Note: the PDK is modified. The flow below ran on IHP SG13G2 with a modified .lib file, in which the cells' delays, pin capacitances and power were randomly rescaled. The results are therefore not those of the original IHP SG13G2. The other PDK files (.lef, .gds, wire RC) are unchanged.

[config.mk]
export PLATFORM = ihp-sg13g2
export DESIGN_NAME = pipeline_latch
export DESIGN_NICKNAME = d
export VERILOG_FILES = /design/src/rtl/pipe_pkg.sv /design/src/rtl/pipeline_latch.sv
export SDC_FILE = /design/constraint.sdc
export NUM_CORES = 1
export LEC_CHECK = 0
export BUFFER_PORTS_ARGS = -buffer_cell sg13g2_buf_4
export CAP_MARGIN = 30
export CORE_MARGIN = 20
export CORE_UTILIZATION = 50
export CTS_CLUSTER_DIAMETER = 150
export DETAILED_ROUTE_END_ITERATION = 8
export LIB_FILES = /design/modified/sg13g2_stdcell_typ_1p20V_25C.lib
export MAX_ROUTING_LAYER = Metal4
export PLACE_DENSITY_LB_ADDON = 0.08
export RECOVER_POWER = 100
export SLEW_MARGIN = 0
export SYNTH_ARGS = -nofsm -noshare
export SYNTH_HDL_FRONTEND = slang
export SYNTH_SLANG_ARGS = --single-unit
[constraint.sdc]
create_clock -name CLK -period 1.45 [get_ports CLK]
set_input_delay 0.0725 -clock CLK [delete_from_list [all_inputs] [get_ports CLK]]
set_output_delay 0.0725 -clock CLK [all_outputs]
set_load 0.01 [all_outputs]
[src/rtl/pipe_pkg.sv]
// Shared types for the inter-stage pipeline latches.
package pipe_pkg;

    typedef enum logic [1:0] {
        EMPTY = 2'd0,
        FULL  = 2'd1,
        SKIDF = 2'd2
    } pipe_state_t;

endpackage

[src/rtl/pipeline_latch.sv]
// Generic inter-stage pipeline register: valid/ready handshake, global advance, flush-to-NOP,
// optional one-entry skid buffer so in_ready can come straight from a flop.
module pipeline_latch
    import pipe_pkg::*;
#(
    parameter int unsigned      WIDTH = 32,
    parameter logic [WIDTH-1:0] NOP   = '0,
    parameter bit               SKID  = 1'b1,
    parameter int unsigned      CNTW  = 16
) (
    input  logic             CLK,
    input  logic             nRST,
    input  logic             en,
    input  logic             flush,
    input  logic             in_valid,
    input  logic [WIDTH-1:0] in_data,
    output logic             in_ready,
    output logic             out_valid,
    output logic [WIDTH-1:0] out_data,
    input  logic             out_ready,
    output logic [1:0]       occupancy,
    output logic [CNTW-1:0]  stall_cnt
);

    pipe_state_t      state_q, state_d;
    logic [WIDTH-1:0] main_q, main_d;
    logic [WIDTH-1:0] skid_q, skid_d;
    logic [CNTW-1:0]  cnt_q, cnt_d;
    logic             acc, pop, stall;

    // SKID=1 decouples in_ready from out_ready; SKID=0 lets a pop make room in the same cycle.
    if (SKID) begin : g_skid
        assign in_ready = (state_q != SKIDF);
    end else begin : g_noskid
        assign in_ready = (state_q == EMPTY) | out_ready;
    end

    assign out_valid = (state_q != EMPTY);
    assign out_data  = main_q;
    assign stall_cnt = cnt_q;

    assign acc   = en & in_valid & in_ready;
    assign pop   = en & out_valid & out_ready;
    assign stall = en & out_valid & ~out_ready & ~flush;

    always_comb begin
        occupancy = 2'd0;
        unique case (state_q)
            EMPTY:   occupancy = 2'd0;
            FULL:    occupancy = 2'd1;
            SKIDF:   occupancy = 2'd2;
            default: occupancy = 2'd0;
        endcase
    end

    always_comb begin
        state_d = state_q;
        main_d  = main_q;
        skid_d  = skid_q;
        if (en && flush) begin
            state_d = EMPTY;
            main_d  = NOP;
            skid_d  = NOP;
        end else begin
            unique case (state_q)
                EMPTY: begin
                    if (acc) begin
                        main_d  = in_data;
                        state_d = FULL;
                    end
                end
                FULL: begin
                    if (acc && pop) begin
                        main_d = in_data;
                    end else if (acc) begin
                        skid_d  = in_data;
                        state_d = SKIDF;
                    end else if (pop) begin
                        main_d  = NOP;
                        state_d = EMPTY;
                    end
                end
                SKIDF: begin
                    if (pop) begin
                        main_d  = skid_q;
                        skid_d  = NOP;
                        state_d = FULL;
                    end
                end
                default: begin
                    state_d = EMPTY;
                    main_d  = NOP;
                    skid_d  = NOP;
                end
            endcase
        end
    end

    always_comb begin
        cnt_d = cnt_q;
        if (stall && (cnt_q != {CNTW{1'b1}})) begin
            cnt_d = cnt_q + CNTW'(1);
        end
    end

    always_ff @(posedge CLK or negedge nRST) begin
        if (!nRST) begin
            state_q <= EMPTY;
            main_q  <= NOP;
            skid_q  <= NOP;
            cnt_q   <= '0;
        end else begin
            state_q <= state_d;
            main_q  <= main_d;
            skid_q  <= skid_d;
            cnt_q   <= cnt_d;
        end
    end

endmodule

[ihp-sg13g2_excerpts/config.mk]
# Excerpt of ihp-sg13g2/config.mk
# The design's config.mk overrides what is set with ?=.
export DONT_USE_CELLS += \
sg13g2_lgcp_1 \
sg13g2_sighold \
sg13g2_slgcp_1 \
sg13g2_dfrbp_2
export IO_PLACER_V ?= Metal2
export IO_PLACER_H ?= Metal3
export CORE_MARGIN ?= 17.5
export PLACE_DENSITY ?= 0.65
export MIN_ROUTING_LAYER    ?= Metal2
export MAX_ROUTING_LAYER    ?= Metal5
[ihp-sg13g2_excerpts/tech.lef]
# Excerpt of ihp-sg13g2/lef/sg13g2_tech.lef
LAYER Metal2
  TYPE ROUTING ;
  DIRECTION VERTICAL ;
  PITCH 0.48 ;
  WIDTH 0.20 ;
END Metal2
LAYER Metal3
  TYPE ROUTING ;
  DIRECTION HORIZONTAL ;
  PITCH 0.42 ;
  WIDTH 0.20 ;
END Metal3
LAYER Metal4
  TYPE ROUTING ;
  DIRECTION VERTICAL ;
  PITCH 0.48 ;
  WIDTH 0.20 ;
END Metal4
LAYER Metal5
  TYPE ROUTING ;
  DIRECTION HORIZONTAL ;
  PITCH 0.42 ;
  WIDTH 0.20 ;
END Metal5
# Excerpt of ihp-sg13g2/lef/sg13g2_stdcell.lef
SITE CoreSite
  CLASS CORE ;
  SIZE 0.48 BY 3.78 ;
END CoreSite
[ihp-sg13g2_excerpts/setRC.tcl]
# Excerpt of ihp-sg13g2/setRC.tcl
# Resistance in kohm and capacitance in pF, per um of wire. Final timing uses extracted values instead.
set_layer_rc -layer Metal2 -resistance 2.53519E-03 -capacitance 1.69121E-04
set_layer_rc -layer Metal3 -resistance 1.54329E-03 -capacitance 1.82832E-04
set_layer_rc -layer Metal4 -resistance 6.31424E-04 -capacitance 1.66454E-04
set_layer_rc -layer Metal5 -resistance 6.84051E-04 -capacitance 8.57431E-05
set_wire_rc -signal -resistance 2.07259E-03 -capacitance 1.73072E-04
set_wire_rc -clock -resistance 2.48603E-03 -capacitance 1.44812E-04
[ihp-sg13g2_excerpts/modified/cells.lib]
/* modified .lib: these are not the original PDK's values */
/* Excerpt of the modified library that the flow read. Cells: for some kinds of gate, the type with
   the most total area after synthesis (run 1). Some cells of the worst setup path after synthesis
   (run 1) are included. Delay tables are given for some arcs of that path, cut to the rows and
   columns near its slews and loads. Where several tables fit an arc's edges, the slowest sets its
   delay; tables that set no delay on this path are left out. The other tables are samples, cut to
   their first index points. Everything else is left out. */
/* /design/modified/sg13g2_stdcell_typ_1p20V_25C.lib (modified) */
library (sg13g2_stdcell_typ_1p20V_25C) {
  delay_model : table_lookup;
  capacitive_load_unit (1,pf);
  leakage_power_unit : "1pW";
  time_unit : "1ns";
  voltage_unit : "1V";
  nom_voltage : 1.2;
  power_lut_template (POWER_7x7ds1) {
    variable_1 : input_transition_time;
    variable_2 : total_output_net_capacitance;
  }
  lu_table_template (TIMING_DELAY_7x7ds1) {
    variable_1 : input_net_transition;
    variable_2 : total_output_net_capacitance;
  }
  power_lut_template (passive_POWER_7x1ds1) {
    variable_1 : input_transition_time;
  }
  cell (sg13g2_a21oi_1) {
    area : 9.072;
    cell_leakage_power : 81.2787;
    pin (Y) {
      direction : "output";
      function : "!((A1*A2)+B1)";
      timing () {
        related_pin : "A1";
        timing_sense : negative_unate;
        timing_type : combinational;
        cell_rise (TIMING_DELAY_7x7ds1) {
          index_1 ("0.0186, 0.0966");
          index_2 ("0.001, 0.0234");
          values ( \
            "0.0398737, 0.151898", \
            "0.0617506, 0.179488" \
          );
        }
      }
      internal_power () {
        related_pin : "B1";
        rise_power (POWER_7x7ds1) {
          index_1 ("0.0186, 0.0966");
          index_2 ("0.001, 0.0234, 0.039");
          values ( \
            "0.00335127, 0.00401991, 0.00395823", \
            "0.00326244, 0.00364802, 0.00371979" \
          );
        }
      }
    }
    pin (A1) {
      direction : "input";
      capacitance : 0.00364684;
      rise_capacitance : 0.00361296;
      fall_capacitance : 0.00368072;
    }
    pin (A2) {
      direction : "input";
      capacitance : 0.00368988;
      rise_capacitance : 0.00374594;
      fall_capacitance : 0.00363382;
    }
    pin (B1) {
      direction : "input";
      capacitance : 0.00348273;
      rise_capacitance : 0.00356805;
      fall_capacitance : 0.00339743;
    }
  }
  cell (sg13g2_and2_1) {
    area : 9.072;
    cell_leakage_power : 107.336;
    pin (X) {
      direction : "output";
      function : "(A*B)";
    }
    pin (A) {
      direction : "input";
      capacitance : 0.00282224;
      rise_capacitance : 0.00282425;
      fall_capacitance : 0.00282022;
    }
    pin (B) {
      direction : "input";
      capacitance : 0.00281509;
      rise_capacitance : 0.00287434;
      fall_capacitance : 0.00275584;
    }
  }
  cell (sg13g2_and2_2) {
    area : 10.8864;
    pin (X) {
      direction : "output";
      function : "(A*B)";
      timing () {
        related_pin : "A";
        timing_sense : positive_unate;
        timing_type : combinational;
        cell_rise (TIMING_DELAY_7x7ds1) {
          index_1 ("0.0186, 0.0966");
          index_2 ("0.001, 0.0468");
          values ( \
            "0.0689478, 0.134322", \
            "0.0994913, 0.165572" \
          );
        }
      }
    }
    pin (A) {
      direction : "input";
      capacitance : 0.00281789;
      rise_capacitance : 0.00282233;
      fall_capacitance : 0.00281344;
    }
    pin (B) {
      direction : "input";
      capacitance : 0.00283407;
      rise_capacitance : 0.00289867;
      fall_capacitance : 0.00276948;
    }
  }
  cell (sg13g2_and3_1) {
    area : 12.7008;
    pin (X) {
      direction : "output";
      function : "(A*B*C)";
      timing () {
        related_pin : "C";
        timing_sense : positive_unate;
        timing_type : combinational;
        cell_rise (TIMING_DELAY_7x7ds1) {
          index_1 ("0.0966, 0.174, 0.3294, 0.6408");
          index_2 ("0.001, 0.0234");
          values ( \
            "0.11088, 0.174729", \
            "0.128334, 0.193408", \
            "0.154963, 0.222547", \
            "0.193353, 0.266213" \
          );
        }
      }
    }
    pin (A) {
      direction : "input";
      capacitance : 0.00281465;
      rise_capacitance : 0.00280675;
      fall_capacitance : 0.00282254;
    }
    pin (B) {
      direction : "input";
      capacitance : 0.002791;
      rise_capacitance : 0.00283775;
      fall_capacitance : 0.00274424;
    }
    pin (C) {
      direction : "input";
      capacitance : 0.00279995;
      rise_capacitance : 0.00286004;
      fall_capacitance : 0.00273987;
    }
  }
  cell (sg13g2_buf_1) {
    area : 7.2576;
    cell_leakage_power : 83.8409;
    pin (X) {
      direction : "output";
      function : "A";
      timing () {
        related_pin : "A";
        timing_sense : positive_unate;
        timing_type : combinational;
        cell_rise (TIMING_DELAY_7x7ds1) {
          index_1 ("0.0186, 0.0966, 0.174");
          index_2 ("0.001, 0.0234");
          values ( \
            "0.0278325, 0.0645764", \
            "0.0464656, 0.0835677", \
            "0.0581213, 0.0956362" \
          );
        }
      }
    }
    pin (A) {
      direction : "input";
      capacitance : 0.00226339;
      rise_capacitance : 0.00229273;
      fall_capacitance : 0.00223405;
    }
  }
  cell (sg13g2_dfrbpq_1) {
    area : 48.9888;
    cell_leakage_power : 520.726;
    pin (Q) {
      direction : "output";
      function : "IQ";
      timing () {
        related_pin : "CLK";
        timing_sense : non_unate;
        timing_type : rising_edge;
        cell_rise (TIMING_DELAY_7x7ds1) {
          index_1 ("0.0186, 0.0966");
          index_2 ("0.001, 0.0234");
          values ( \
            "0.090661, 0.128502", \
            "0.112452, 0.150627" \
          );
        }
      }
    }
    pin (CLK) {
      direction : "input";
      capacitance : 0.00293586;
      rise_capacitance : 0.00314751;
      fall_capacitance : 0.00268893;
      internal_power () {
        rise_power (passive_POWER_7x1ds1) {
          index_1 ("0.0186, 0.0966, 0.174");
          values ( \
            "0.0177853, 0.0171634, 0.0172059" \
          );
        }
      }
    }
    pin (D) {
      direction : "input";
      capacitance : 0.0015048;
      rise_capacitance : 0.0014941;
      fall_capacitance : 0.0015155;
    }
    pin (RESET_B) {
      direction : "input";
      capacitance : 0.00539186;
      rise_capacitance : 0.00540239;
      fall_capacitance : 0.00538308;
    }
    ff (IQ,IQN) {
      clear : "RESET_B'";
      clocked_on : "CLK";
      next_state : "D";
    }
  }
  cell (sg13g2_inv_1) {
    area : 5.4432;
    cell_leakage_power : 51.0326;
    pin (Y) {
      direction : "output";
      function : "!(A)";
      timing () {
        related_pin : "A";
        timing_sense : negative_unate;
        timing_type : combinational;
        cell_rise (TIMING_DELAY_7x7ds1) {
          index_1 ("0.0186, 0.0966");
          index_2 ("0.001, 0.0234");
          values ( \
            "0.0141896, 0.0585789", \
            "0.027485, 0.0878915" \
          );
        }
      }
    }
    pin (A) {
      direction : "input";
      capacitance : 0.00286745;
      rise_capacitance : 0.0029192;
      fall_capacitance : 0.00281571;
    }
  }
  cell (sg13g2_mux2_1) {
    area : 18.144;
    cell_leakage_power : 160.12;
    pin (X) {
      direction : "output";
      function : "(!S*A0)+(S*A1)";
      timing () {
        related_pin : "A0";
        timing_sense : positive_unate;
        timing_type : combinational;
        cell_rise (TIMING_DELAY_7x7ds1) {
          index_1 ("0.0186, 0.0966");
          index_2 ("0.001, 0.0234, 0.039");
          values ( \
            "0.0552114, 0.104564, 0.135585", \
            "0.0800298, 0.129615, 0.160704" \
          );
        }
      }
    }
    pin (A0) {
      direction : "input";
      capacitance : 0.00344788;
      rise_capacitance : 0.00350053;
      fall_capacitance : 0.00339522;
    }
    pin (A1) {
      direction : "input";
      capacitance : 0.00357692;
      rise_capacitance : 0.00362936;
      fall_capacitance : 0.00352448;
    }
    pin (S) {
      direction : "input";
      capacitance : 0.00626238;
      rise_capacitance : 0.00631977;
      fall_capacitance : 0.006205;
    }
  }
  cell (sg13g2_nand2_1) {
    area : 7.2576;
    cell_leakage_power : 56.0595;
    pin (Y) {
      direction : "output";
      function : "!(A*B)";
      internal_power () {
        related_pin : "B";
        rise_power (POWER_7x7ds1) {
          index_1 ("0.0186, 0.0966");
          index_2 ("0.001, 0.0234, 0.039");
          values ( \
            "0.00341431, 0.00367255, 0.00362935", \
            "0.00314729, 0.00343428, 0.00344337" \
          );
        }
      }
    }
    pin (A) {
      direction : "input";
      capacitance : 0.00294365;
      rise_capacitance : 0.00298619;
      fall_capacitance : 0.0029011;
    }
    pin (B) {
      direction : "input";
      capacitance : 0.00303768;
      rise_capacitance : 0.00315795;
      fall_capacitance : 0.0029174;
    }
  }
  cell (sg13g2_nand4_1) {
    area : 10.8864;
    pin (Y) {
      direction : "output";
      function : "!(A*B*C*D)";
      timing () {
        related_pin : "C";
        timing_sense : negative_unate;
        timing_type : combinational;
        cell_fall (TIMING_DELAY_7x7ds1) {
          index_1 ("0.0186, 0.0966");
          index_2 ("0.001, 0.0234, 0.039");
          values ( \
            "0.0475138, 0.154268, 0.227773", \
            "0.062904, 0.172261, 0.246016" \
          );
        }
      }
    }
    pin (A) {
      direction : "input";
      capacitance : 0.00292845;
      rise_capacitance : 0.00296052;
      fall_capacitance : 0.00289637;
    }
    pin (B) {
      direction : "input";
      capacitance : 0.00307055;
      rise_capacitance : 0.00316912;
      fall_capacitance : 0.00297196;
    }
    pin (C) {
      direction : "input";
      capacitance : 0.00308965;
      rise_capacitance : 0.00320119;
      fall_capacitance : 0.00297811;
    }
    pin (D) {
      direction : "input";
      capacitance : 0.00305933;
      rise_capacitance : 0.0031837;
      fall_capacitance : 0.00293497;
    }
  }
  cell (sg13g2_nor2_1) {
    area : 7.2576;
    cell_leakage_power : 96.1913;
    pin (Y) {
      direction : "output";
      function : "!(A+B)";
    }
    pin (A) {
      direction : "input";
      capacitance : 0.00322312;
      rise_capacitance : 0.00319291;
      fall_capacitance : 0.00325333;
    }
    pin (B) {
      direction : "input";
      capacitance : 0.0030942;
      rise_capacitance : 0.00317234;
      fall_capacitance : 0.00301606;
    }
  }
  cell (sg13g2_nor4_2) {
    area : 21.7728;
    pin (Y) {
      direction : "output";
      function : "!(A+B+C+D)";
      timing () {
        related_pin : "A";
        timing_sense : negative_unate;
        timing_type : combinational;
        cell_rise (TIMING_DELAY_7x7ds1) {
          index_1 ("0.0966, 0.174, 0.3294");
          index_2 ("0.001, 0.0468");
          values ( \
            "0.13256, 0.399756", \
            "0.148715, 0.418704", \
            "0.170659, 0.451995" \
          );
        }
      }
    }
    pin (A) {
      direction : "input";
      capacitance : 0.00610441;
      rise_capacitance : 0.00603389;
      fall_capacitance : 0.00617492;
    }
    pin (B) {
      direction : "input";
      capacitance : 0.00606019;
      rise_capacitance : 0.0060418;
      fall_capacitance : 0.00607857;
    }
    pin (C) {
      direction : "input";
      capacitance : 0.00601238;
      rise_capacitance : 0.00604216;
      fall_capacitance : 0.00598261;
    }
    pin (D) {
      direction : "input";
      capacitance : 0.00586601;
      rise_capacitance : 0.0060618;
      fall_capacitance : 0.00567022;
    }
  }
  cell (sg13g2_o21ai_1) {
    area : 9.072;
    cell_leakage_power : 108.91;
    pin (Y) {
      direction : "output";
      function : "!((A1+A2)*B1)";
      timing () {
        related_pin : "A1";
        timing_sense : negative_unate;
        timing_type : combinational;
        cell_rise (TIMING_DELAY_7x7ds1) {
          index_1 ("0.0186, 0.0966");
          index_2 ("0.001, 0.0234, 0.039");
          values ( \
            "0.0621626, 0.207973, 0.307815", \
            "0.0886739, 0.23811, 0.338215" \
          );
        }
      }
    }
    pin (A1) {
      direction : "input";
      capacitance : 0.00350641;
      rise_capacitance : 0.00360275;
      fall_capacitance : 0.00341008;
    }
    pin (A2) {
      direction : "input";
      capacitance : 0.00347422;
      rise_capacitance : 0.00366864;
      fall_capacitance : 0.00327981;
    }
    pin (B1) {
      direction : "input";
      capacitance : 0.00333802;
      rise_capacitance : 0.0034316;
      fall_capacitance : 0.00324443;
    }
  }
  cell (sg13g2_or4_2) {
    area : 16.3296;
    cell_leakage_power : 108.854;
    pin (X) {
      direction : "output";
      function : "(A+B+C+D)";
      timing () {
        related_pin : "A";
        timing_sense : positive_unate;
        timing_type : combinational;
        cell_rise (TIMING_DELAY_7x7ds1) {
          index_1 ("0.0186, 0.0966");
          index_2 ("0.001, 0.0468");
          values ( \
            "0.073052, 0.144137", \
            "0.115713, 0.187033" \
          );
        }
      }
    }
    pin (A) {
      direction : "input";
      capacitance : 0.00323558;
      rise_capacitance : 0.00324904;
      fall_capacitance : 0.00322211;
    }
    pin (B) {
      direction : "input";
      capacitance : 0.00314386;
      rise_capacitance : 0.00318432;
      fall_capacitance : 0.00310341;
    }
    pin (C) {
      direction : "input";
      capacitance : 0.00310401;
      rise_capacitance : 0.0031654;
      fall_capacitance : 0.00304262;
    }
    pin (D) {
      direction : "input";
      capacitance : 0.00299636;
      rise_capacitance : 0.00312882;
      fall_capacitance : 0.0028639;
    }
  }
  cell (sg13g2_xnor2_1) {
    area : 14.5152;
    cell_leakage_power : 214.244;
    pin (Y) {
      direction : "output";
      function : "!(A^B)";
    }
    pin (A) {
      direction : "input";
      capacitance : 0.00545314;
      rise_capacitance : 0.00548533;
      fall_capacitance : 0.00542094;
    }
    pin (B) {
      direction : "input";
      capacitance : 0.00493566;
      rise_capacitance : 0.00495632;
      fall_capacitance : 0.004915;
    }
  }
  cell (sg13g2_xor2_1) {
    area : 14.5152;
    pin (X) {
      direction : "output";
      function : "(A^B)";
      timing () {
        related_pin : "B";
        timing_sense : positive_unate;
        timing_type : combinational;
        when : "!A";
        cell_rise (TIMING_DELAY_7x7ds1) {
          index_1 ("0.0186, 0.0966");
          index_2 ("0.001, 0.0234, 0.039");
          values ( \
            "0.0703673, 0.191146, 0.274684", \
            "0.0998054, 0.222626, 0.306871" \
          );
        }
      }
    }
    pin (A) {
      direction : "input";
      capacitance : 0.00557291;
      rise_capacitance : 0.00563924;
      fall_capacitance : 0.00550657;
    }
    pin (B) {
      direction : "input";
      capacitance : 0.00498154;
      rise_capacitance : 0.00506027;
      fall_capacitance : 0.00490282;
    }
  }
}
Results with the modified .lib:
After elaboration in Yosys (flattened, before gate mapping). Cells that the tools add are included.

Muxes and demuxes: 18. Bitwise operators: 8. Reduce and logical (&&, ||, !) cells: 8. Add/sub/neg operators: 1. Equal/unequal tests: 12.

Operators by type and width (count): $mux 32 (8); $pmux 32 s3 (2); $add 16x1->16 const B (1); $ne 16x16->1 const B (1); $mux 2 (6); $ne 3x3->1 const B (4); $ne 4x4->1 const B (3); $reduce_and 4->1 (3); $and 1x1->1 (6); $pmux 2 s3 (1); $ne 2x2->1 const B (2); $pmux 2 s2 (1); $logic_and 1x1->1 (3); $eq 2x1->1 const B (1); $eq 2x2->1 const B (1); $logic_not 2->1 (1); $not 1->1 (2); $reduce_bool 2->1 (1).

Flip-flop bits (word level): 82. Output and inout bits: 52. Bits of input ports: 38. Word-level logic and storage cells: 51.

Logic depth before layout (Yosys ltp). Gate-level depths: netlist (run 1).

Word-level depth: 8. Mapped depth: 8. Gate-level depth less buffers: 6.

Worst setup path before layout (run 1). Ideal clock, no wire load.

Path kind: register to register. Start: reg cnt_q[2], in the netlist stall_cnt[2]. End: reg cnt_q[13], in the netlist stall_cnt[13]. Period minus slack after synthesis: 0.876 ns. Stages on the path, launching flop included: 6. Slack: 0.574 ns. Arrival time: 0.805 ns. Data required time: 1.379 ns. Buffers on the path: 0. Library setup time: 0.071 ns. Cell sequence: dfrbpq_1 > and2_2 > nand4_1 > nor4_2 > and3_1 > xor2_1.

Longest elaborated chain between the ends: 2. Elaborated cells on any way between the ends: 3. Classes of those cells: add/sub (1); eq/ne (1); reduce/logical (1).

Ends and longest elaborated chain: from (decl) (RTL line pipeline_latch.sv:28) `logic [CNTW-1:0] cnt_q, cnt_d;`; from (signal assigned) (RTL line pipeline_latch.sv:116) `cnt_q <= cnt_d;`; branches (longest 2 deep; another with $add 16x1->16).

Parallel ways; which one is timed is not known. A chain may end at the register's enable or synchronous reset.

Worst setup path after layout (run 1). Same ends and word-level chain as after synthesis.

Use of the excerpt's cells after synthesis (run 1).
Instances and area: dfrbpq_1 (count 82, area of all instances 4017.1 um^2); nand2_1 (count 71, area of all instances 515.3 um^2); a21oi_1 (count 41, area of all instances 372.0 um^2); o21ai_1 (count 38, area of all instances 344.7 um^2); nor2_1 (count 40, area of all instances 290.3 um^2); buf_1 (count 25, area of all instances 181.4 um^2); nand4_1 (count 6, area of all instances 65.3 um^2); mux2_1 (count 3, area of all instances 54.4 um^2); and2_1 (count 5, area of all instances 45.4 um^2); xnor2_1 (count 3, area of all instances 43.5 um^2); xor2_1 (count 3, area of all instances 43.5 um^2); and3_1 (count 3, area of all instances 38.1 um^2); inv_1 (count 7, area of all instances 38.1 um^2); nor4_2 (count 1, area of all instances 21.8 um^2); or4_2 (count 1, area of all instances 16.3 um^2); and2_2 (count 1, area of all instances 10.9 um^2); other types (12) (count 54, area of all instances 590.2 um^2); all cells (count 384, area of all instances 6688.4 um^2).

Worst setup path after synthesis (run 1), arc by arc. Ideal clock, no wire load.

Path kind: register to register. Launch clock arrival: 0.0000 ns.

Arcs: dfrbpq_1 (arc CLK to Q, edges rise to rise, slew at the input 0.0000 ns, fanout 5, load capacitance 0.0228 pF, arc delay 0.1222 ns); and2_2 (arc A to X, edges rise to rise, slew at the input 0.0585 ns, fanout 4, load capacitance 0.0128 pF, arc delay 0.1015 ns); nand4_1 (arc C to Y, edges rise to fall, slew at the input 0.0383 ns, fanout 5, load capacitance 0.0191 pF, arc delay 0.1380 ns); nor4_2 (arc A to Y, edges fall to rise, slew at the input 0.1440 ns, fanout 4, load capacitance 0.0146 pF, arc delay 0.2226 ns); and3_1 (arc C to X, edges rise to rise, slew at the input 0.1805 ns, fanout 1, load capacitance 0.0051 pF, arc delay 0.1413 ns); xor2_1 (arc B to X, edges rise to rise, slew at the input 0.0354 ns, fanout 1, load capacitance 0.0015 pF, arc delay 0.0794 ns).

Arrival time: 0.8049 ns. Data required time: 1.3791 ns. Slack: 0.5742 ns.

Results with the modified .lib:
==> flow_metrics.py, run 1 <==
metrics = {
    "die": {
        "die_area_um2": 24230,
        "die_h_um": 155.7,
        "num_rows": 29,
        "n_tap_cell": 0,
        "core_area_um2": 12630,
        "ioPinCount": 90,
        "die_x_um": 155.7,
        "initial_core_util": 0.5297,
    },
    "clock_tree": {
        "clkLatencyLatePin_ps": 170,
        "clock-sinks": 82,
        "clockBufferDepth": 2,
        "cts_resized": 0,
        "cts_tree": "built",
        "cts_setup_buffers": 0,
        "root_buffer": "buf_4",
        "clk_pin_slew_ps": 20,
        "htree_levels": 4,
        "cts-buffers-inserted": 17,
        "cts_hold_buf": 0,
    },
    "sta": {
        "drv_fanout": 1,
        "fin_worst_skew_ps": 1.159,
        "hold_slack_ps": 15.26,
        "slew_headroom": 0.8531,
        "rsz0062_at_grt": "no",
        "setup_tns_ps": 0,
        "setup_violations": 0,
        "worstMarginPinSlew_ps": 368.4,
        "drv_slew": 0,
        "period_share": 0.7610,
        "max_freq_mhz": 906.3,
        "post-route-min-period_ps": 1103,
        "hold_viol_final": 0,
    },
    "worst_setup_path": {
        "cp_slowest_stage_delay_ps": 380,
        "path_class": "reg2reg",
        "cp-end-kind": "register",
        "cp_max_fo": 5,
        "crit_arrival_ps": 1200,
        "cp_top_family": "simple AND/OR/NAND/NOR gates",
        "path_buf_inv": 0,
        "cpMaxStageDelayCell": "nor4_1",
        "start_kind": "register",
        "critical_path_required_ps": 1550,
        "r2r_slack_ps": 350,
        "crit_chain": "and2_1 -> nand4_1 -> nor4_1 -> and3_1 -> xor2_1",
    },
    "synthesis": {
        "synth-xor-area-share": 0.01302,
        "ys_ff_latch": 82,
        "synth_mux_area_frac": 0.008138,
        "synth_comb_area_leader": "simple AND/OR/NAND/NOR gates",
        "synth.largest_area_cell": "dfrbpq_1",
        "syn-num-nets": 422,
        "post-synth-top-area-fraction": 0.6006,
        "avgSynthCellArea_um2": 17.42,
        "syn-instance-count": 384,
        "synth_compound_area_frac": 0.1707,
        "synth_simple_gate_area_share": 0.1725,
        "ys_top_cells_by_area": "dfrbpq_1 (60%), nand2_1 (7.7%), a21oi_1 (5.6%)",
        "ys.warnings.count": 1,
        "yosys.cell_types.count": 28,
        "netlist_area_um2": 6690,
        "ys_seq_area_frac": 0.6006,
    },
    "finish": {
        "diodes": 0,
        "area_growth_pct": 23.73,
        "multi_input_area_um2": 2426,
        "final_layout_size_suffix_gt1_frac": 0.1050,
        "seq_area_um2": 4017,
        "fillCellCount": 623,
        "fin_nets": 550,
        "final_cells": 524,
    },
    "detailed_routing": {
        "wl_metal3_um": 6044,
        "routed_wl_um": 13050,
        "vias": 3187,
        "route.metal4.wl_um": 184,
        "firstDrtPassIters": 4,
        "drc_errors": 0,
        "antenna_left": 0,
        "wl_metal2_um": 6819,
        "wl_per_cell_um": 24.90,
        "viasPerCell": 6.082,
        "drt_iter0_drc": 96,
    },
    "outcome": {
        "violations": "fanout limit",
        "status": "complete, but fails checks",
    },
    "power": {
        "swShare": 0.1484,
        "p_per_area_nw_per_um2": 1003,
        "seq_power_share": 0.705,
        "power.net_switching_w": 0.001231,
        "p_comb_frac": 0.108,
        "peakVddDrop_mv": 10.67,
        "power.leakage_nw": 263.1,
        "p_clk_frac": 0.187,
        "p_int_w": 0.007067,
    },
    "place": {
        "place_inst": 493,
        "io_buffer_count": 89,
        "dp_hpwl_um": 10170,
        "gp_congestion": 0.6557,
    },
    "global_route": {
        "grt_max_degree": 17,
        "grt_use_total": 0.1058,
        "antenna_found_initial": 0,
        "grt_pass1_vias": 3367,
        "grt.overflow.total": 0,
        "grt_pass1_wl_um": 21050,
    },
    "flow_run": {
        "cap_violations": 0,
    },
    "hold_path": {
        "hp-class": "in2reg",
    },
}
state kept, by name, summed over array words and instances, names as in the netlist:
register / flops
skid_q: 32
state_q: 2
stall_cnt: 16
out_data: 32
worst register-to-register path: stages (launching register included):
cell and delay (ps):
dfrbpq_1 120, and2_1 110, nand4_1 170, nor4_1 380, and3_1 170, xor2_1 80
cell usage after synthesis (all sizes together):
| master | count |
|---|---|
| xnor2 | 3 |
| mux2 | 3 |
| dfrbpq | 82 |
| and2 | 6 |
| nand2b | 3 |
| or4 | 1 |
| and3 | 3 |
| or2 | 1 |
| a221oi | 2 |
| nand2 | 71 |
| a21oi | 41 |
| nor2 | 41 |
| a21o | 3 |
| buf | 26 |
| nor4 | 3 |
| and4 | 1 |
| a22oi | 33 |
| nand3 | 4 |
| nand3b | 1 |
| nor2b | 2 |
| xor2 | 3 |
| nand4 | 6 |
| inv | 7 |
| o21ai | 38 |
path summary, 6_finish.rpt:
check	from	end	cells past startpoint
max in group asynchronous	nRST	out_data[18]	4
min in group asynchronous	nRST	stall_cnt[14]	1
max	stall_cnt[2]	stall_cnt[13]	5
max reg2reg	stall_cnt[2]	stall_cnt[13]	5
min reg2reg	skid_q[26]	skid_q[26]	2
min	in_data[23]	skid_q[23]	3
layer usage:
| layer | vias up | part of all wire | track usage |
|---|---|---|---|
| Metal3 | 39 | 0.46 | 0.1259 |
| Metal2 | 1476 | 0.52 | 0.1840 |
| Metal1 | 1672 | - | - |
| Metal5 | - | 0 | - |
| Metal4 | 0 | 0.014 | 0.001144 |
placed cells by master, fill, tap and decap left out, types with 2 or more instances in the layout:
| cell | Yosys | final |
|---|---|---|
| dlygate4sd2_1 | 0 | 12 |
| a221oi_1 | 2 | 2 |
| buf_8 | 0 | 16 |
| buf_4 | 1 | 37 |
| mux2_1 | 3 | 3 |
| nor4_1 | 2 | 3 |
| dfrbpq_1 | 82 | 82 |
| a21o_1 | 3 | 3 |
| xor2_1 | 3 | 3 |
| nand2_1 | 71 | 71 |
| o21ai_1 | 38 | 38 |
| nor2b_1 | 2 | 2 |
| and3_1 | 3 | 3 |
| nor2_1 | 40 | 40 |
| a21oi_1 | 41 | 41 |
| inv_1 | 7 | 21 |
| buf_1 | 25 | 87 |
| nand3_1 | 4 | 4 |
| a22oi_1 | 33 | 33 |
| nand4_1 | 6 | 6 |
| and2_1 | 5 | 6 |
| xnor2_1 | 3 | 3 |
| nand2b_1 | 3 | 3 |
metrics by stage:
stage | worst slack (ps) | area (um^2) | total power (W) | utilization
finish | 346.6 | 8277 | 0.008299 | 0.6555
global route | 254.0 | 8277 | 0.008544 | 0.6555
CTS | 471.8 | 8591 | 0.008519 | 0.6803
floorplan | 574.1 | 6690 | 0.006363 | -
global placement | 515.7 | 8123 | 0.006943 | 0.6432
detailed placement | 471.6 | 8123 | 0.006961 | 0.6432
final cells by class:
| cell class | instances | share of cell area |
|---|---|---|
| flip-flops and latches | 82 | 0.4853 |
| inverters | 7 | 0.004603 |
| clock buffers | 17 | 0.04735 |
| repair buffers | 135 | 0.1605 |
| multi-input cells | 269 | 0.2931 |
| clock inverters | 14 | 0.009206 |
logic make-up (layout without fill, tap and decap cells):
group                     Yosys count  after routing
DFF                                82             82
AOI/OAI and AO/OA                 117            117
xor gates and xnor gates            6              6
muxes                               3              3
and+or+nand+nor                   143            143
buffers and inverters              33            173
power groups by stage:
stage,clock network [W],logic (W),registers [W]
floorplan,0,0.000449,0.00591
global placement,0,0.00106,0.00589
detailed placement,0,0.00107,0.00589
CTS,0.00158,0.00107,0.00587
global route,0.00167,0.000998,0.00588
finish,0.00155,0.000894,0.00585
Power figures use the tool's default switching activity.
==> run 2, diff against run 1 <==
--- a/config.mk
+++ b/config.mk
@@ -8,7 +8,7 @@
 export BUFFER_PORTS_ARGS = -buffer_cell sg13g2_buf_4
 export CAP_MARGIN = 30
 export CORE_MARGIN = 20
-export CORE_UTILIZATION = 50
+export CORE_UTILIZATION = 49
 export CTS_CLUSTER_DIAMETER = 150
 export DETAILED_ROUTE_END_ITERATION = 8
 export LIB_FILES = /design/modified/sg13g2_stdcell_typ_1p20V_25C.lib
==> constraint.sdc (replaced) <==
create_clock -name CLK -period 0.88 [get_ports CLK]
set_input_delay 0.044 -clock CLK [delete_from_list [all_inputs] [get_ports CLK]]
set_output_delay 0.044 -clock CLK [all_outputs]
set_load 0.01 [all_outputs]
Results with the modified .lib:
==> flow_metrics.py, run 2 (synthesis gave the netlist of run 1 again) <==
metrics = {
    "worst_setup_path": {
        "cpMaxStageDelayCell": "nor4_2",
        "setup.worst_path.start": "stall_cnt[2]",
        "crit_arrival_ps": 910,
        "crit_chain": "and2_2 -> nand4_1 -> nor4_2 -> and3_1 -> xor2_1",
        "cp-end-kind": "register",
        "r2r_start": "stall_cnt[2]",
        "critical_path_required_ps": 980,
        "cp_max_fo": 5,
        "cp_slowest_stage_delay_ps": 180,
        "path_class": "reg2reg",
        "start_kind": "register",
    },
    "outcome": {
        "violations": "fanout limit",
        "status": "complete, but fails checks",
    },
    "sta": {
        "max_freq_mhz": 1240,
        "setup_ws_ps": 73.67,
        "setup_violations": 0,
        "worstMarginPinSlew_ps": 172.3,
        "hold_viol_final": 0,
        "hold_slack_ps": 51.81,
        "drv_fanout": 1,
        "setup_tns_ps": 0,
        "drv_slew": 0,
        "fin_worst_skew_ps": 3.447,
        "post-route-min-period_ps": 806.3,
        "slew_headroom": 0.9313,
        "period_share": 0.9163,
    },
    "flow_run": {
        "cap_violations": 0,
    },
    "finish": {
        "layout_commonest_cell": "buf_1",
        "area_growth_pct": 34.34,
        "fin_nets": 602,
        "fillCellCount": 646,
        "most-common-layout-cells": "buf_1 (104), dfrbpq_1 (80), nand2_1 (70)",
        "final_layout_size_suffix_gt1_frac": 0.1146,
        "diodes": 0,
    },
    "clock_tree": {
        "htree_levels": 4,
        "clock-sinks": 82,
        "cts-buffers-inserted": 17,
        "cts_tree": "built",
        "root_buffer": "buf_4",
        "clk_pin_slew_ps": 20,
        "clkLatencyLatePin_ps": 180,
        "clockBufferDepth": 2,
    },
    "die": {
        "initial_core_util": 0.5058,
        "die_x_um": 156.8,
        "n_tap_cell": 0,
        "core_area_um2": 13230,
        "die_h_um": 156.8,
        "ioPinCount": 90,
        "num_rows": 30,
        "die_area_um2": 24600,
    },
    "detailed_routing": {
        "routed_wl_um": 13880,
        "wl_per_cell_um": 24.09,
        "viasPerCell": 5.861,
        "antenna_left": 0,
        "vias": 3376,
        "drt_iter0_drc": 166,
        "firstDrtPassIters": 6,
        "drc_errors": 0,
    },
    "global_route": {
        "grt_pass1_vias": 3549,
        "grt_pass1_wl_um": 22150,
        "grt.overflow.total": 0,
        "grt_max_degree": 17,
        "antenna_found_initial": 0,
        "grt_use_total": 0.1094,
    },
    "hold_path": {
        "hp-class": "in2reg",
        "hold_path_startpoint": "out_ready",
    },
    "power": {
        "p_per_area_nw_per_um2": 1540,
        "peakVddDrop_mv": 21.74,
        "power.leakage_nw": 267.6,
        "power.total_w": 0.01384,
    },
    "place": {
        "io_buffer_count": 89,
        "gp_congestion": 0.6400,
        "dp_hpwl_um": 10360,
        "place_ws_ps": 26.68,
    },
}
## run 2: worst paths after layout
check	depth (start not counted)	to	slack [ps]
setup / recovery	5	stall_cnt[13]	70
hold reg to reg	2	skid_q[23]	170
hold / removal	4	state_q[1]	50
setup reg to reg	5	stall_cnt[13]	70
min in group asynchronous	2	stall_cnt[1]	230
max in group asynchronous	4	skid_q[7]	360
## run 2: timing repair
| action | in CTS | in global routing |
|---|---|---|
| hold buffers | 34 | 0 |
| endpoints found under the setup margin | 0 | 27 |
| hold endpoints to repair | 37 | 0 |
| resized for setup | 0 | 5 |
| setup buffers | 0 | 2 |
## run 2: layout make-up
type | instances | area, um^2 | share of cell area
Clock buffer | 17 | 391.9 | 0.04361
Sequential cell | 82 | 4021 | 0.4474
Timing Repair Buffer | 187 | 2010 | 0.2237
Multi-Input combinational cell | 269 | 2449 | 0.2726
Clock inverter | 14 | 76.20 | 0.008480
Inverter | 7 | 38.10 | 0.004240
## run 2: critical path, delay by kind of cell (launching register included)
family,cells,cell delay [ps]
xor gates and xnor gates,1,90
and+or+nand+nor,4,530
DFF,1,130
## run 2: stage by stage
stage	util	std cells	cell area (um^2)
after floorplan	-	384	6690
after global placement	0.6252	509	8270
after detailed placement	0.6252	509	8270
after CTS	0.7026	574	9293
after global routing	0.6794	576	8987
final	0.6794	576	8987
## run 2: report_power, final
group          total, W  internal, W  switching (W)
clock network   0.00257      0.00153        0.00104
registers       0.00966      0.00942       0.000236
logic           0.00161     0.000788       0.000822
## run 2: layer usage
| layer | GRT usage | vias to the layer above | wire (um) |
|---|---|---|---|
| Metal2 | 0.2036 | 1546 | 7661 |
| Metal5 | - | - | 0 |
| Metal1 | - | 1775 | - |
| Metal4 | 0.0001887 | 0 | 229 |
| Metal3 | 0.1208 | 55 | 5985 |
==> run 3, diff against run 2 <==
==> constraint.sdc (replaced) <==
create_clock -name CLK -period 0.88 [get_ports CLK]
set_input_delay 0.044 -clock CLK [delete_from_list [all_inputs] [get_ports CLK]]
set_output_delay 0.044 -clock CLK [all_outputs]
set_load 0.05 [all_outputs]
Results with the modified .lib:
==> flow_metrics.py, run 3 (synthesis gave the netlist of run 1 again) <==
metrics = {
    "hold_path": {
        "hold_path_startpoint": "in_data[4]",
        "hp-class": "in2reg",
    },
    "sta": {
        "fin_worst_skew_ps": 2.626,
        "setup_violations": 0,
        "max_freq_mhz": 1278,
        "rsz0062_at_grt": "no",
        "drv_fanout": 1,
        "period_share": 0.8891,
        "hold_viol_final": 0,
        "slew_headroom": 0.9426,
        "post-route-min-period_ps": 782.5,
        "drv_slew": 0,
        "worstMarginPinSlew_ps": 143.8,
    },
    "detailed_routing": {
        "antenna_left": 0,
        "drc_errors": 0,
        "drt_iter0_drc": 166,
        "routed_wl_um": 14150,
        "wl_metal3_um": 6310,
        "wl_per_cell_um": 24.40,
        "wl_metal2_um": 7472,
        "vias": 3362,
        "viasPerCell": 5.797,
        "route.metal4.wl_um": 369,
        "firstDrtPassIters": 4,
    },
    "die": {
        "die_h_um": 156.8,
        "core_area_um2": 13230,
        "ioPinCount": 90,
        "die_x_um": 156.8,
        "num_rows": 30,
        "die_area_um2": 24600,
        "n_tap_cell": 0,
        "initial_core_util": 0.5058,
    },
    "power": {
        "p_per_area_nw_per_um2": 1624,
        "power.leakage_nw": 267.1,
        "peakVddDrop_mv": 26.02,
    },
    "global_route": {
        "grt_max_degree": 17,
        "grt_pass1_wl_um": 22510,
        "antenna_found_initial": 0,
        "grt_pass1_vias": 3502,
        "grt_use_total": 0.1124,
        "grt.overflow.total": 0,
    },
    "place": {
        "dp_hpwl_um": 10810,
        "gp_congestion": 0.6378,
        "placed_area_um2": 8308,
        "place_inst": 516,
        "io_buffer_count": 89,
    },
    "finish": {
        "fin_area_um2": 8940,
        "most-common-layout-cells": "buf_1 (118), dfrbpq_1 (74), nand2_1 (71)",
        "diodes": 0,
        "layout_commonest_cell": "buf_1",
        "final_layout_size_suffix_gt1_frac": 0.1241,
        "fin_nets": 605,
        "area_growth_pct": 33.63,
        "final_cells": 580,
    },
    "worst_setup_path": {
        "crit_arrival_ps": 890,
        "critical_path_required_ps": 980,
        "cp_max_fo": 5,
        "path_buf_inv": 1,
        "crit_chain": "and4_1 -> nand2_1 -> nor4_1 -> buf_1 -> nand3b_1 -> xnor2_1",
        "start_kind": "register",
        "cp-end-kind": "register",
        "cp_slowest_stage_delay_ps": 170,
        "cpMaxStageDelayCell": "nor4_1",
        "setup.worst_path.start": "stall_cnt[8]",
        "cp_top_family": "simple AND/OR/NAND/NOR gates",
        "r2r_start": "stall_cnt[8]",
        "path_class": "reg2reg",
    },
    "clock_tree": {
        "clock-sinks": 82,
        "cts_tree": "built",
        "htree_levels": 4,
        "clkLatencyLatePin_ps": 170,
        "root_buffer": "buf_4",
        "clockBufferDepth": 2,
        "cts-buffers-inserted": 17,
        "clk_pin_slew_ps": 20,
    },
    "flow_run": {
        "cap_violations": 0,
    },
    "outcome": {
        "violations": "fanout limit",
        "status": "complete, but fails checks",
    },
}
## run 3: per-stage QoR
stage	util	total power [W]	hold slack [ps]	TNS, ps	worst slack [ps]
2_1_floorplan	-	0.01118	100.3	-6.970	-6.970
3_3_place_gp	0.6281	0.01219	156.3	0	118.5
3_5_place_dp	0.6281	0.01223	158.8	0	79.68
4_1_cts	0.7036	0.01494	7.938	0	70.16
5_1_grt	0.6759	0.01495	11.23	0	33.23
6_report	0.6759	0.01452	7.841	0	97.55
## run 3: worst paths after layout
check                                to  slack [ps]  cells after the start
max                        stall_cnt[3]         100                      6
min                           skid_q[4]           8                      3
max reg2reg                stall_cnt[3]         100                      6
min reg2reg                   skid_q[8]         170                      2
max in group asynchronous     skid_q[8]         600                      3
min in group asynchronous    state_q[1]         110                      2
## run 3: worst register-to-register path, stage delays in order (launching register included)
cell      delay, ps
dfrbpq_2        120
and4_1          140
nand2_1          90
nor4_1          170
buf_1            70
nand3b_1         50
xnor2_1          70
## run 3: area by class of cell
| class | count | area [um^2] |
|---|---|---|
| fillers | 644 | 4287 |
| flip-flops and latches | 82 | 4032 |
| multi-input cells | 269 | 2442 |
| repair buffers | 190 | 1950 |
| clock buffers | 18 | 399.2 |
| clock inverters | 14 | 76.20 |
| inverters | 7 | 39.92 |
## run 3: power by group
group | switching [W] | internal, W
Clock | 0.00103 | 0.00155
Sequential | 0.000233 | 0.00945
Combinational | 0.00148 | 0.000774
## run 3: what timing repair did
action / 4_1_cts / 5_1_grt
hold buffers: 32 / 0
gates resized for setup: 0 / 1
setup buffers: 0 / 0
endpoints found under the hold margin: 32 / 0
endpoints found under the setup margin: 0 / 14
## run 3: metal layers
| layer | track usage | vias up | share of wire |
|---|---|---|---|
| Metal1 | - | 1783 | - |
| Metal5 | - | - | 0 |
| Metal4 | 0 | 0 | 0.026 |
| Metal2 | 0.2079 | 1518 | 0.53 |
| Metal3 | 0.1253 | 61 | 0.45 |
